==> src/rtl/aes_key_sched_ctrl_if.sv <==
// Round-key stream between the key-schedule sequencer and the cipher round core.
//   master : sequencer side (drives rk_valid, rk_data, rk_idx; samples rk_ready)
//   slave  : cipher core side (samples the key; drives rk_ready)
interface aes_key_sched_ctrl_if #(
   parameter int KW = 128
);
   logic          rk_valid;
   logic          rk_ready;
   logic [KW-1:0] rk_data;
   logic [3:0]    rk_idx;

   modport master (
      output rk_valid,
      output rk_data,
      output rk_idx,
      input  rk_ready
   );

   modport slave (
      input  rk_valid,
      input  rk_data,
      input  rk_idx,
      output rk_ready
   );
endinterface

==> src/rtl/aes_key_sched_ctrl.sv <==
// Sequencer for the iterative AES-128 key expander. Captures a cipher key on an
// accepted start, strobes the expander (kx_load once, then kx_next per accepted
// round key) and streams round keys 0..NR to the cipher core with no bubbles
// while rk_ready stays high.
//
// Ports:
//   clk, rst          clock, synchronous active-high reset
//   start, key_in     begin a sequence (IDLE only), key sampled on accept
//   reuse_key         replay cached round keys (only with KEY_CACHE_EN)
//   abort             cancel an in-progress sequence
//   busy, done        status; done is a one-cycle pulse after key NR
//   seq_err           sticky expander/sequencer round mismatch
//   kx_load, kx_next  expander strobes; kx_key_in key presented to expander
//   kx_key_out        expander current round key; kx_round its round index
//   rk                round-key stream (master modport)
//
// Build option: define KEY_CACHE_EN to add an (NR+1)-entry round-key cache
// that can be replayed without re-running the expander.
//
// state  | meaning
// -------+-----------------------------------------------------------
// IDLE   | waiting for start
// LOAD   | kx_load high for one cycle, expander latches the key
// STREAM | round key rnd offered on rk; advances on each handshake
// DONE   | done pulse after key NR accepted, back to IDLE
module aes_key_sched_ctrl #(
   parameter int NR = 10,
   parameter int KW = 128
) (
   input  logic                 clk,
   input  logic                 rst,
   input  logic                 start,
   input  logic [KW-1:0]        key_in,
   input  logic                 reuse_key,
   input  logic                 abort,
   output logic                 busy,
   output logic                 done,
   output logic                 seq_err,
   output logic                 kx_load,
   output logic                 kx_next,
   output logic [KW-1:0]        kx_key_in,
   input  logic [KW-1:0]        kx_key_out,
   input  logic [3:0]           kx_round,
   aes_key_sched_ctrl_if.master rk
);

   localparam logic [3:0] LAST = 4'(NR);

   typedef enum logic [1:0] {
      S_IDLE,
      S_LOAD,
      S_STREAM,
      S_DONE
   } state_t;

   state_t     state_q;
   state_t     state_d;
   logic [3:0] rnd;
   logic       rk_valid_c;
   logic       start_acc;
   logic       start_reuse;
   logic       hs;
   logic       from_cache;
   logic       cache_vld;

   always_ff @(posedge clk) begin
      if (rst) begin
         state_q <= S_IDLE;
      end else begin
         state_q <= state_d;
      end
   end

   always_comb begin
      state_d     = state_q;
      busy        = 1'b1;
      done        = 1'b0;
      kx_load     = 1'b0;
      kx_next     = 1'b0;
      rk_valid_c  = 1'b0;
      start_acc   = 1'b0;
      start_reuse = 1'b0;
      case (state_q)
         S_IDLE: begin
            busy = 1'b0;
            if (start) begin
               start_acc   = 1'b1;
               start_reuse = reuse_key & cache_vld;
               state_d     = start_reuse ? S_STREAM : S_LOAD;
            end
         end
         S_LOAD: begin
            kx_load = 1'b1;
            state_d = abort ? S_IDLE : S_STREAM;
         end
         S_STREAM: begin
            if (abort) begin
               state_d = S_IDLE;
            end else begin
               rk_valid_c = 1'b1;
               if (rk.rk_ready) begin
                  if (rnd == LAST) begin
                     state_d = S_DONE;
                  end else begin
                     // The expander only advances when it is the key source.
                     kx_next = ~from_cache;
                  end
               end
            end
         end
         S_DONE: begin
            done    = ~abort;
            state_d = S_IDLE;
         end
         default: begin
            state_d = S_IDLE;
         end
      endcase
   end

   assign hs = rk_valid_c & rk.rk_ready;

   always_ff @(posedge clk) begin
      if (rst) begin
         rnd       <= '0;
         kx_key_in <= '0;
         seq_err   <= 1'b0;
      end else if (start_acc) begin
         rnd       <= '0;
         kx_key_in <= key_in;
         seq_err   <= 1'b0;
      end else begin
         if (hs && (rnd != LAST)) begin
            rnd <= rnd + 4'd1;
         end
         // Cached replay leaves the expander idle, so its round index is stale.
         if ((state_q == S_STREAM) && !from_cache && (kx_round != rnd)) begin
            seq_err <= 1'b1;
         end
      end
   end

`ifdef KEY_CACHE_EN
   logic [KW-1:0] cache [NR+1];
   logic          from_cache_q;
   logic          cache_vld_q;

   always_ff @(posedge clk) begin
      if (rst) begin
         from_cache_q <= 1'b0;
         cache_vld_q  <= 1'b0;
      end else if (start_acc) begin
         from_cache_q <= start_reuse;
         if (!start_reuse) begin
            cache_vld_q <= 1'b0;
         end
      end else if (!from_cache_q) begin
         // A cancelled expansion leaves a partially overwritten cache.
         if (abort && (state_q != S_IDLE)) begin
            cache_vld_q <= 1'b0;
         end else if (hs && (rnd == LAST)) begin
            cache_vld_q <= 1'b1;
         end
      end
   end

   always_ff @(posedge clk) begin
      if (hs && !from_cache_q) begin
         cache[rnd] <= kx_key_out;
      end
   end

   assign from_cache = from_cache_q;
   assign cache_vld  = cache_vld_q;
   assign rk.rk_data = from_cache_q ? cache[rnd] : kx_key_out;
`else
   assign from_cache = 1'b0;
   assign cache_vld  = 1'b0;
   assign rk.rk_data = kx_key_out;
`endif

   assign rk.rk_valid = rk_valid_c;
   assign rk.rk_idx   = rnd;

endmodule

==> src/flat_wrapper.sv <==
// flat-port wrapper written by rule: the top's interface ports become plain ports
module aes_key_sched_ctrl_flat 
#(
   parameter int NR = 10,
   parameter int KW = 128
)
  (clk, rst, start, key_in, reuse_key, abort, busy, done, seq_err, kx_load, kx_next, kx_key_in, kx_key_out, kx_round, rk_rk_valid, rk_rk_data, rk_rk_idx, rk_rk_ready);
  aes_key_sched_ctrl_if #(.KW(KW)) rk_i ();
  input  logic clk;
  input  logic rst;
  input  logic start;
  input  logic [KW-1:0] key_in;
  input  logic reuse_key;
  input  logic abort;
  output logic busy;
  output logic done;
  output logic seq_err;
  output logic kx_load;
  output logic kx_next;
  output logic [KW-1:0] kx_key_in;
  input  logic [KW-1:0] kx_key_out;
  input  logic [3:0] kx_round;
  output wire logic [$bits(rk_i.rk_valid)-1:0] rk_rk_valid;
  output wire logic [$bits(rk_i.rk_data)-1:0] rk_rk_data;
  output wire logic [$bits(rk_i.rk_idx)-1:0] rk_rk_idx;
  input wire logic [$bits(rk_i.rk_ready)-1:0] rk_rk_ready;
  assign rk_rk_valid = rk_i.rk_valid;
  assign rk_rk_data = rk_i.rk_data;
  assign rk_rk_idx = rk_i.rk_idx;
  assign rk_i.rk_ready = rk_rk_ready;
  aes_key_sched_ctrl #(.NR(NR), .KW(KW)) u_core (.clk(clk), .rst(rst), .start(start), .key_in(key_in), .reuse_key(reuse_key), .abort(abort), .busy(busy), .done(done), .seq_err(seq_err), .kx_load(kx_load), .kx_next(kx_next), .kx_key_in(kx_key_in), .kx_key_out(kx_key_out), .kx_round(kx_round), .rk(rk_i));
endmodule
==> config.mk <==
export PLATFORM = ihp-sg13g2
export DESIGN_NAME = aes_key_sched_ctrl_flat
export DESIGN_NICKNAME = d
export VERILOG_FILES = /design/src/rtl/aes_key_sched_ctrl_if.sv /design/src/rtl/aes_key_sched_ctrl.sv /design/src/flat_wrapper.sv
export SDC_FILE = /design/constraint.sdc
export NUM_CORES = 1
export LEC_CHECK = 0
export ABC_AREA = 1
export BUFFER_PORTS_ARGS = -buffer_cell sg13g2_buf_4
export CAP_MARGIN = 20
export CELL_PAD_IN_SITES_DETAIL_PLACEMENT = 1
export CELL_PAD_IN_SITES_GLOBAL_PLACEMENT = 2
export CORE_ASPECT_RATIO = 1.5
export CORE_UTILIZATION = 26
export DETAILED_ROUTE_END_ITERATION = 10
export GPL_ROUTABILITY_DRIVEN = 0
export PLACE_DENSITY_LB_ADDON = 0.1
export SLEW_MARGIN = 30
export SYNTH_ARGS = -nofsm -noshare
export SYNTH_HDL_FRONTEND = slang
export SYNTH_SLANG_ARGS = --single-unit
export TNS_END_PERCENT = 10
==> constraint.sdc <==
create_clock -name clk -period 2.4 [get_ports clk]
set_input_delay 0.24 -clock clk [delete_from_list [all_inputs] [get_ports clk]]
set_output_delay 0.24 -clock clk [all_outputs]
set_load 0.02 [all_outputs]
==> flow_summary_export.csv, run 1 <==
group,metric,value,unit
pwr,power_density,410,nW/um^2
worst_hold_path,hp-class,"in -> reg",
pwr,vdd_drop_max,4.54,mV
timing,rsz0062_at_grt,"false",
routing,viasPerCell,4.94,
setup_path,reg2regPathDepth,7,
layout,num-nets-final,1362,
timing,fanout_violations,1,
timing,worst_pin_slew,307,ps
clock_tree,h-tree-depth,5,
pwr,power,6.99,mW
synthesis,synth.distinct_cells,22,
status,violations,"fanout limit",
worst_hold_path,hold_end,"u_core.state_q[1]",
die,core_area,44400,sq um
die,die_x,208,um
die,start_util,26.4,%
synthesis,yosysWarnings,1,
synthesis,synth_area_leaders,"dfrbpq_1 56%, a21oi_1 10%, o21ai_1 10%",
setup_path,worstPathCellList,"inv_2, nor3_2, nand3_1, inv_4, buf_4",
clock_tree,cts_root_buf,"buf_8",
timing,max_clock_freq,653,MHz
routing,drc_errors,0,
global_routing,antenna_found_initial,0,
pwr,p_seq_share,48.2,%
clock_tree,cts.clk_slew.worst_paths,20,ps
placed_design,hpwlAfterDp,25.7,mm
clock_tree,cts_made_buffers,49,
clock_tree,cts.path.max_buffers,3,
synthesis,synth_top_area_share,56.4,%
synthesis,netlist_area,11700,sq um
pwr,p_leak,1750,nW
pwr,internal_power,5.67,mW
timing,slew_viol_final,0,
setup_path,reg2reg_slack,990,ps
timing,relSlewSlack,87.7,%
setup_path,critPathKind,"reg -> out",
routing,routed_wl,31.1,mm
synthesis,synth.avg_cell_area,15.8,sq um
layout,final_common_cell,"buf_4",
timing,final.setup.tns,0,ps
die,nWellTaps,0,
setup_path,cpPeakStageDelay,310,ps
synthesis,yosys_register_bits,135,
job,cap_violations,0,
setup_path,r2r_end,"u_core.kx_key_in[27]",
layout,final_cell_mix,"274 x buf_4, 141 x inv_1, 135 x dfrbpq_1, 135 x tiehi, 131 x a21oi_1",
pwr,power.share.clock,40.3,%
setup_path,start_kind,"flip-flop",
timing,period_minus_slack,1530,ps
setup_path,worst-path-buf-inv,3,
worst_hold_path,worstHoldPathCells,2,
routing,drtAntennaViolNets,0,
clock_tree,cts_tree,"built",
timing,period_share,63.8,%
layout,insertedDiodeCount,0,
pwr,p_switching,1.33,mW
routing,drt-initial-drc-count,137,
routing,via_count,5440,
die,row_count,68,
global_routing,grt_max_degree,17,
setup_path,crit_fanout,5,
clock_tree,cts.sinks,135,
routing,firstDrtPassIters,4,
synthesis,yosysSeqAreaShare,56.4,%
global_routing,grt_first_pass_wirelength,45.2,mm
setup_path,slowest_stage,"nand3_1",
setup_path,cp.arrival,1290,ps
die,fp.dieH,295,um
timing,fin_skew,3.63,ps
timing,hold_viol,0,
die,die-area,61500,sq um
layout,final_util,38.4,%
clock_tree,clock_latency,370,ps
die,ios,532,
setup_path,r2r-start,"u_core.state_q[1]",
worst_hold_path,min-delay-start,"abort",
status,run_status,"finished with violations",
setup_path,crit_family,"simple AND/OR/NAND/NOR gates",
setup_path,setup.worst_path.end_class,"primary output",
synthesis,postSynthCellCount,744,
placed_design,io_buffer_count,274,
pwr,power_frac_comb,11.6,%
layout,area_growth,45.6,%
global_routing,grt_remaining_overflow,0,
synthesis,synth_top_area_cell,"dfrbpq_1",
routing,wire_per_inst,28.2,um
global_routing,grt_pass1_vias,6220,
setup_path,crit_required,2160,ps
pwr,swShare,19.0,%
timing,setup_violations,0,
global_routing,grt_use_total,6.68,%
layout,layout-drive-gt1-share,30.0,%
==> registers in the layout, summed over array words and instances (netlist names) <==
register and cells:
u_core.kx_key_in 128, u_core.rk.rk_idx 4, u_core.seq_err 1, u_core.state_q 2
==> metrics by stage <==
| stage | hold slack, ps | std cells | instance area [sq um] | worst slack (ps) |
|---|---|---|---|---|
| floorplan | 298 | 878 | 12700 | 1480 |
| global placement | 279 | 1044 | 15500 | 913 |
| detailed placement | 281 | 1044 | 15500 | 891 |
| CTS | 3.52 | 1100 | 17100 | 813 |
| global route | 11.7 | 1101 | 17100 | 737 |
| finish | 38.8 | 1101 | 17100 | 869 |
==> routing by layer <==
metal,global-route usage [%],vias to the layer above,wire length (um)
Metal1,-,2925,-
Metal2,14.8,2437,15300
Metal3,11.8,76,15500
Metal4,0.384,2,314
Metal5,0,-,1
==> cells by family (layout without fill, tap and decap cells) <==
logic type / count (synthesis) / in the layout / share of synthesized area [%]
xor+xnor: 6 / 6 / 0.742
flops: 135 / 135 / 56.4
compound gates: 261 / 261 / 20.2
buf+inv: 310 / 533 / 20.4
simple gates: 31 / 31 / 2.18
other cells: 1 / 135 / 0.0619
==> worst max-delay path by stage <==
| stage | startpoint | to | cells after the start |
|---|---|---|---|
| 3_5_place_dp | u_core.state_q[1] | u_core.kx_key_in[27] | 7 |
| 3_3_place_gp | u_core.state_q[1] | u_core.kx_key_in[27] | 7 |
| 5_1_grt | u_core.state_q[1] | kx_next | 5 |
| 6_report | u_core.state_q[1] | kx_next | 5 |
| 2_1_floorplan | abort | kx_next | 4 |
| 4_1_cts | u_core.state_q[1] | kx_next | 5 |
==> power by group through the flow <==
stage | sequential, mW | combinational (mW) | clock (mW)
2_1_floorplan | 3.49 | 0.405 | 0
3_3_place_gp | 3.39 | 0.826 | 0
3_5_place_dp | 3.40 | 0.826 | 0
4_1_cts | 3.37 | 0.829 | 2.88
5_1_grt | 3.39 | 0.897 | 3.00
6_report | 3.37 | 0.809 | 2.82
==> cell type report <==
cell class	count	area, sq um
clock buffer	49	1500
clock inverter	7	38.1
fill	3157	27300
inverter	137	755
multi-input combinational	298	2720
sequential	135	6610
tie	135	980
timing repair buffer	340	4470
==> synthesized netlist by cell type (all sizes together) <==
library cell / instances
nand3: 4
dfrbpq: 135
tiehi: 1
inv: 137
xor2: 4
a21oi: 131
nor2: 10
a221oi: 1
xnor2: 2
nor3: 4
nand2: 12
o21ai: 129
nor2b: 1
buf: 173
==> what timing repair did <==
action / in CTS / in global routing
resized for setup: 0 / 0
endpoints found under the setup margin: 0 / 0
setup buffers: 0 / 0
endpoints found under the hold margin: 0 / 1
hold buffers: 0 / 1
Note: power is estimated with default switching activity, not from simulation.
==> run 2, diff against run 1 <==
--- a/config.mk
+++ b/config.mk
@@ -5,13 +5,13 @@
 export SDC_FILE = /design/constraint.sdc
 export NUM_CORES = 1
 export LEC_CHECK = 0
-export ABC_AREA = 1
+export ABC_AREA = 0
 export BUFFER_PORTS_ARGS = -buffer_cell sg13g2_buf_4
 export CAP_MARGIN = 20
 export CELL_PAD_IN_SITES_DETAIL_PLACEMENT = 1
 export CELL_PAD_IN_SITES_GLOBAL_PLACEMENT = 2
 export CORE_ASPECT_RATIO = 1.5
-export CORE_UTILIZATION = 26
+export CORE_UTILIZATION = 23
 export DETAILED_ROUTE_END_ITERATION = 10
 export GPL_ROUTABILITY_DRIVEN = 0
 export PLACE_DENSITY_LB_ADDON = 0.1
==> constraint.sdc (replaced) <==
create_clock -name clk -period 1.3 [get_ports clk]
set_input_delay 0.13 -clock clk [delete_from_list [all_inputs] [get_ports clk]]
set_output_delay 0.13 -clock clk [all_outputs]
set_load 0.02 [all_outputs]
==> run 2 against run 1 <==
  * The flow still finishes with violations (fanout limit)
  * Routed wire length rose by 15%
  * Clock skew barely moved
  * Non-clock buffer count up 135
  * Final cell count increased by 12%
  * Core utilization is essentially flat
==> flow_summary_export.csv, run 2 <==
group,metric,value,unit
worst_hold_path,min-delay-start,"key_in[104]",
die,ios,532,
timing,period_share,91.3,%
layout,final_area,20700,sq um
synthesis,synth_most_common_cell,"nand2_1",
global_routing,antenna_found_initial,0,
timing,rsz0062_at_grt,"false",
worst_hold_path,worstHoldPathCells,3,
timing,fanout_violations,1,
global_routing,grt_max_degree,17,
clock_tree,cts_tree,"built",
layout,num-nets-final,1489,
routing,wire_per_inst,29.2,um
timing,period_minus_slack,1190,ps
placed_design,hpwlAfterDp,29.1,mm
pwr,vdd_drop_max,8.91,mV
synthesis,yosys_register_bits,135,
layout,largest_reg_flops,128,
timing,hold_ws,18.7,ps
clock_tree,cts_root_buf,"buf_16",
routing,viasPerCell,4.74,
layout,area_growth,64.9,%
die,nWellTaps,0,
synthesis,synth_compound_area_share,12.9,%
routing,via_count,5822,
setup_path,setup.worst_path.end_class,"primary output",
synthesis,synth_top_area_share,52.7,%
timing,worst_slack,113,ps
synthesis,postSynthCellCount,737,
setup_path,crit_family,"simple AND/OR/NAND/NOR gates",
status,violations,"fanout limit",
global_routing,grt_use_total,6.60,%
timing,relSlewSlack,89.5,%
setup_path,crit_required,1170,ps
global_routing,grt_first_pass_wirelength,52.7,mm
synthesis,ys.flop_type,"dfrbpq_1",
die,row_count,75,
synthesis,synthTopCellsByCount,"179 x nand2_1, 142 x buf_1, 135 x dfrbpq_1",
setup_path,worstPathCellList,"nor2b_2, buf_1, nor2b_1, buf_4",
setup_path,start_kind,"flip-flop",
pwr,power_density,718,nW/um^2
timing,final.setup.tns,0,ps
die,core_area,53900,sq um
placed_design,dp_slack,133,ps
timing,fin_skew,3.40,ps
clock_tree,h-tree-depth,5,
layout,final_util,38.4,%
clock_tree,cts.clk_slew.worst_paths,20,ps
status,run_status,"finished with violations",
placed_design,place_area,16400,sq um
routing,drtAntennaViolNets,0,
layout,layout-drive-gt1-share,41.9,%
layout,fill_cells,3665,
worst_hold_path,hold_end,"u_core.kx_key_in[104]",
die,start_util,23.3,%
clock_tree,clock_latency,290,ps
synthesis,synth-xor-area-share,0.809,%
clock_tree,cts_made_buffers,49,
setup_path,r2r_end,"u_core.kx_key_in[86]",
synthesis,yosys-mux-area-fraction,0,%
pwr,p_leak,2190,nW
synthesis,synth.avg_cell_area,17.0,sq um
routing,firstDrtPassIters,4,
synthesis,yosysSeqAreaShare,52.7,%
global_routing,grt_remaining_overflow,0,
clock_tree,cts.sinks,135,
synthesis,netlist_area,12600,sq um
setup_path,r2r-start,"u_core.state_q[1]",
setup_path,critPathKind,"reg -> out",
setup_path,cpPeakStageDelay,230,ps
setup_path,cp.arrival,1060,ps
synthesis,synthSimpleGateAreaFrac,19.4,%
worst_hold_path,hp-class,"in -> reg",
layout,insertedDiodeCount,0,
timing,hold_viol,0,
setup_path,crit_fanout,5,
timing,setup_violations,0,
synthesis,synth.distinct_cells,26,
layout,stdcell_count,1228,
routing,drc_errors,0,
routing,drt-initial-drc-count,108,
die,die_x,226,um
routing,routed_wl,35.9,mm
setup_path,reg2regPathDepth,7,
layout,top_register,"u_core.kx_key_in",
global_routing,grt_pass1_vias,6896,
synthesis,synth_top_area_cell,"dfrbpq_1",
synthesis,yosysWarnings,1,
setup_path,slowest_stage,"dfrbpq_1",
synthesis,synth_area_leaders,"dfrbpq_1 53%, nand2_1 10%, a21oi_2 9.2%",
job,cap_violations,0,
layout,final_cell_mix,"280 x buf_4, 179 x nand2_1, 135 x dfrbpq_1, 135 x tiehi, 121 x dlygate4sd3_1",
timing,worst_pin_slew,262,ps
layout,final_common_cell,"buf_4",
synthesis,synth_comb_area_leader,"simple AND/OR/NAND/NOR gates",
clock_tree,cts.path.max_buffers,3,
placed_design,io_buffer_count,274,
placed_design,dp_cells,1047,
die,die-area,72500,sq um
timing,slew_viol_final,0,
die,fp.dieH,321,um
pwr,power,14.9,mW
setup_path,reg2reg_slack,190,ps
setup_path,worst-path-buf-inv,2,
timing,max_clock_freq,843,MHz
-- run 2: report_power, final --
| group | switching (mW) | internal, mW |
|---|---|---|
| Clock | 1.88 | 5.47 |
| Combinational | 0.702 | 0.805 |
| Sequential | 0.0841 | 5.92 |
-- run 2: worst max path at each step --
stage               slack (ps)  cells past startpoint              start              endpoint
floorplan                  450                      7  u_core.state_q[1]  u_core.kx_key_in[49]
global placement           150                      6  u_core.state_q[1]  u_core.kx_key_in[42]
detailed placement         130                      6  u_core.state_q[1]  u_core.kx_key_in[21]
CTS                         40                      4  u_core.state_q[1]           rk_rk_valid
global route                30                      4  u_core.state_q[1]           rk_rk_valid
finish                     110                      4  u_core.state_q[1]           rk_rk_valid
-- run 2: routing by layer --
layer   share of wire (%)  track usage [%]  vias up  wire length, um
Metal5                  0                0        -                0
Metal4               0.89            0.319        0              321
Metal3                 48             11.1       84            17300
Metal2                 51             15.4     2555            18300
Metal1                  -                -     3183                -
-- run 2: cell type report --
| cell class | count | area (sq um) | share of cell area [%] |
|---|---|---|---|
| Timing Repair Buffer | 475 | 6670 | 32.2 |
| Sequential cell | 135 | 6610 | 31.9 |
| Multi-Input combinational cell | 423 | 4160 | 20.1 |
| Clock buffer | 49 | 2220 | 10.7 |
| Tie cell | 135 | 980 | 4.73 |
| Clock inverter | 7 | 38.1 | 0.184 |
| Inverter | 4 | 21.8 | 0.105 |
-- run 2: what timing repair did --
item,in CTS,in global routing
gates resized for setup,1,0
hold buffers,120,1
endpoints found under the hold margin,120,1
setup buffers,0,4
setup endpoints to repair,1,1
-- run 2: kinds of logic after synthesis --
group / after synthesis
compound gates: 131
xor+xnor: 7
buf+inv: 178
flops: 135
other cells: 1
simple gates: 285
-- run 2: worst min-delay path: stages --
cell and delay, ps:
buf_4 60, nand2_1 30, a21oi_1 50
==> run 3, diff against run 2 <==
--- a/config.mk
+++ b/config.mk
@@ -5,16 +5,17 @@
 export SDC_FILE = /design/constraint.sdc
 export NUM_CORES = 1
 export LEC_CHECK = 0
-export ABC_AREA = 0
+export ABC_AREA = 1
 export BUFFER_PORTS_ARGS = -buffer_cell sg13g2_buf_4
 export CAP_MARGIN = 20
 export CELL_PAD_IN_SITES_DETAIL_PLACEMENT = 1
 export CELL_PAD_IN_SITES_GLOBAL_PLACEMENT = 2
 export CORE_ASPECT_RATIO = 1.5
-export CORE_UTILIZATION = 23
+export CORE_UTILIZATION = 21
 export DETAILED_ROUTE_END_ITERATION = 10
 export GPL_ROUTABILITY_DRIVEN = 0
 export PLACE_DENSITY_LB_ADDON = 0.1
+export SKIP_CTS_REPAIR_TIMING = 1
 export SLEW_MARGIN = 30
 export SYNTH_ARGS = -nofsm -noshare
 export SYNTH_HDL_FRONTEND = slang
==> run 3 against run 2 <==
  * The flow still finishes with violations (fanout limit)
  * Final cell count shrank 5.5%
  * Sequential power up 3.7%
  * Fmax rose by 3.3%
  * Count of clock-buffer cells in the layout stayed put
  * Routed wire length fell by 8.7%
  * First-iteration DRC count rose by 17%
  * Core utilization down 4.6 points
  * Critical path depth is 2 higher
  * Critical path type unchanged
  * Highest routed layer unchanged
==> flow_summary_export.csv, run 3 (same netlist as run 1, synthesis figures left out) <==
group,metric,value,unit
status,violations,"fanout limit",
routing,drtAntennaViolNets,0,
status,run_status,"finished with violations",
die,die-area,74000,sq um
clock_tree,cts_root_buf,"buf_16",
routing,drt-metal2-wl,16.7,mm
layout,final_cell_mix,"287 x buf_4, 141 x inv_1, 135 x tiehi, 131 x a21oi_1, 131 x dfrbpq_1",
global_routing,grt_remaining_overflow,0,
layout,layout-drive-gt1-share,31.5,%
layout,final_common_cell,"buf_4",
global_routing,antenna_found_initial,0,
global_routing,grt_first_pass_wirelength,46.7,mm
layout,fill_cells,3903,
clock_tree,cts_made_buffers,49,
pwr,power_density,813,nW/um^2
placed_design,place_area,15800,sq um
global_routing,grt_use_total,5.85,%
layout,area_growth,59.6,%
die,core_area,55300,sq um
pwr,p_leak,2370,nW
clock_tree,cts.path.max_buffers,3,
die,ios,532,
timing,hold_viol,0,
routing,wl_metal3,15.9,mm
layout,largest_reg_flops,128,
worst_hold_path,hp-class,"in -> reg",
setup_path,crit_fanout,5,
setup_path,critPathKind,"reg -> out",
pwr,vdd_drop_max,7.46,mV
setup_path,cp.arrival,1020,ps
layout,seq_area,6620,sq um
routing,viasPerCell,4.79,
clock_tree,cts.clk_slew.worst_paths,20,ps
timing,period_minus_slack,1150,ps
die,fp.dieH,324,um
routing,drc_errors,0,
placed_design,io_buffer_count,274,
clock_tree,h-tree-depth,5,
timing,hold_ws,41.5,ps
timing,fin_skew,10.3,ps
timing,slew_viol_final,0,
placed_design,hpwlAfterDp,27.1,mm
layout,num-nets-final,1421,
timing,relSlewSlack,92.5,%
setup_path,setup.worst_path.end_class,"primary output",
global_routing,grt_max_degree,17,
timing,max_clock_freq,871,MHz
die,die_x,228,um
routing,metal4_length,174,um
routing,firstDrtPassIters,4,
setup_path,start_kind,"flip-flop",
routing,routed_wl,32.8,mm
clock_tree,cts.sinks,135,
layout,multiInputGateArea,2720,sq um
timing,worst_slack,151,ps
timing,period_share,88.4,%
global_routing,grt_pass1_vias,6116,
layout,insertedDiodeCount,0,
placed_design,dp_slack,42.5,ps
timing,setup_violations,0,
timing,fanout_violations,1,
routing,via_count,5560,
routing,wire_per_inst,28.3,um
clock_tree,cts_tree,"built",
job,cap_violations,0,
die,row_count,76,
routing,drt-initial-drc-count,126,
layout,top_register,"u_core.kx_key_in",
setup_path,crit_required,1170,ps
layout,final_area,18700,sq um
clock_tree,clock_latency,300,ps
timing,worst_pin_slew,189,ps
die,nWellTaps,0,
die,start_util,21.2,%
-- run 3: critical path, stage by stage (launching register included) --
cell and delay [ps]:
dfrbpq_2 200, inv_2 50, nor3_2 130, nand3_1 110, buf_4 120, inv_4 40
buf_8 70
-- run 3: worst paths after layout --
kind,start,slack (ps),endpoint,cells past startpoint
min,key_in[4],40,u_core.kx_key_in[4],3
max reg2reg,u_core.state_q[0],160,u_core.kx_key_in[35],8
max,u_core.state_q[1],150,kx_next,6
min reg2reg,u_core.kx_key_in[85],280,u_core.kx_key_in[85],2
-- run 3: per-layer routing --
layer	track usage (%)	vias up	part of all wire (%)
Metal3	10.2	50	49
Metal1	-	3055	-
Metal5	0	-	0
Metal4	0.127	0	0.53
Metal2	13.3	2455	51
-- run 3: layout make-up --
class,instances,share of cell area (%)
clock buffers,49,11.9
repair buffers,399,28.8
tie cells,135,5.24
multi-input cells,298,14.5
flip-flops and latches,135,35.4
clock inverters,7,0.204
inverters,137,4.03
-- run 3: where the power goes --
part	switching, mW	internal (mW)
logic	0.815	0.818
clock network	1.89	5.47
registers	0.130	6.10
-- run 3: metrics by stage --
stage	utilization (%)	cells	power (mW)	setup TNS, ps
3_3_place_gp	28.6	1065	7.85	0
6_report	33.8	1160	15.2	0
4_1_cts	32.7	1122	15.3	-32.0
2_1_floorplan	-	878	7.19	0
5_1_grt	33.8	1160	15.8	-3.65
3_5_place_dp	28.6	1066	7.86	0
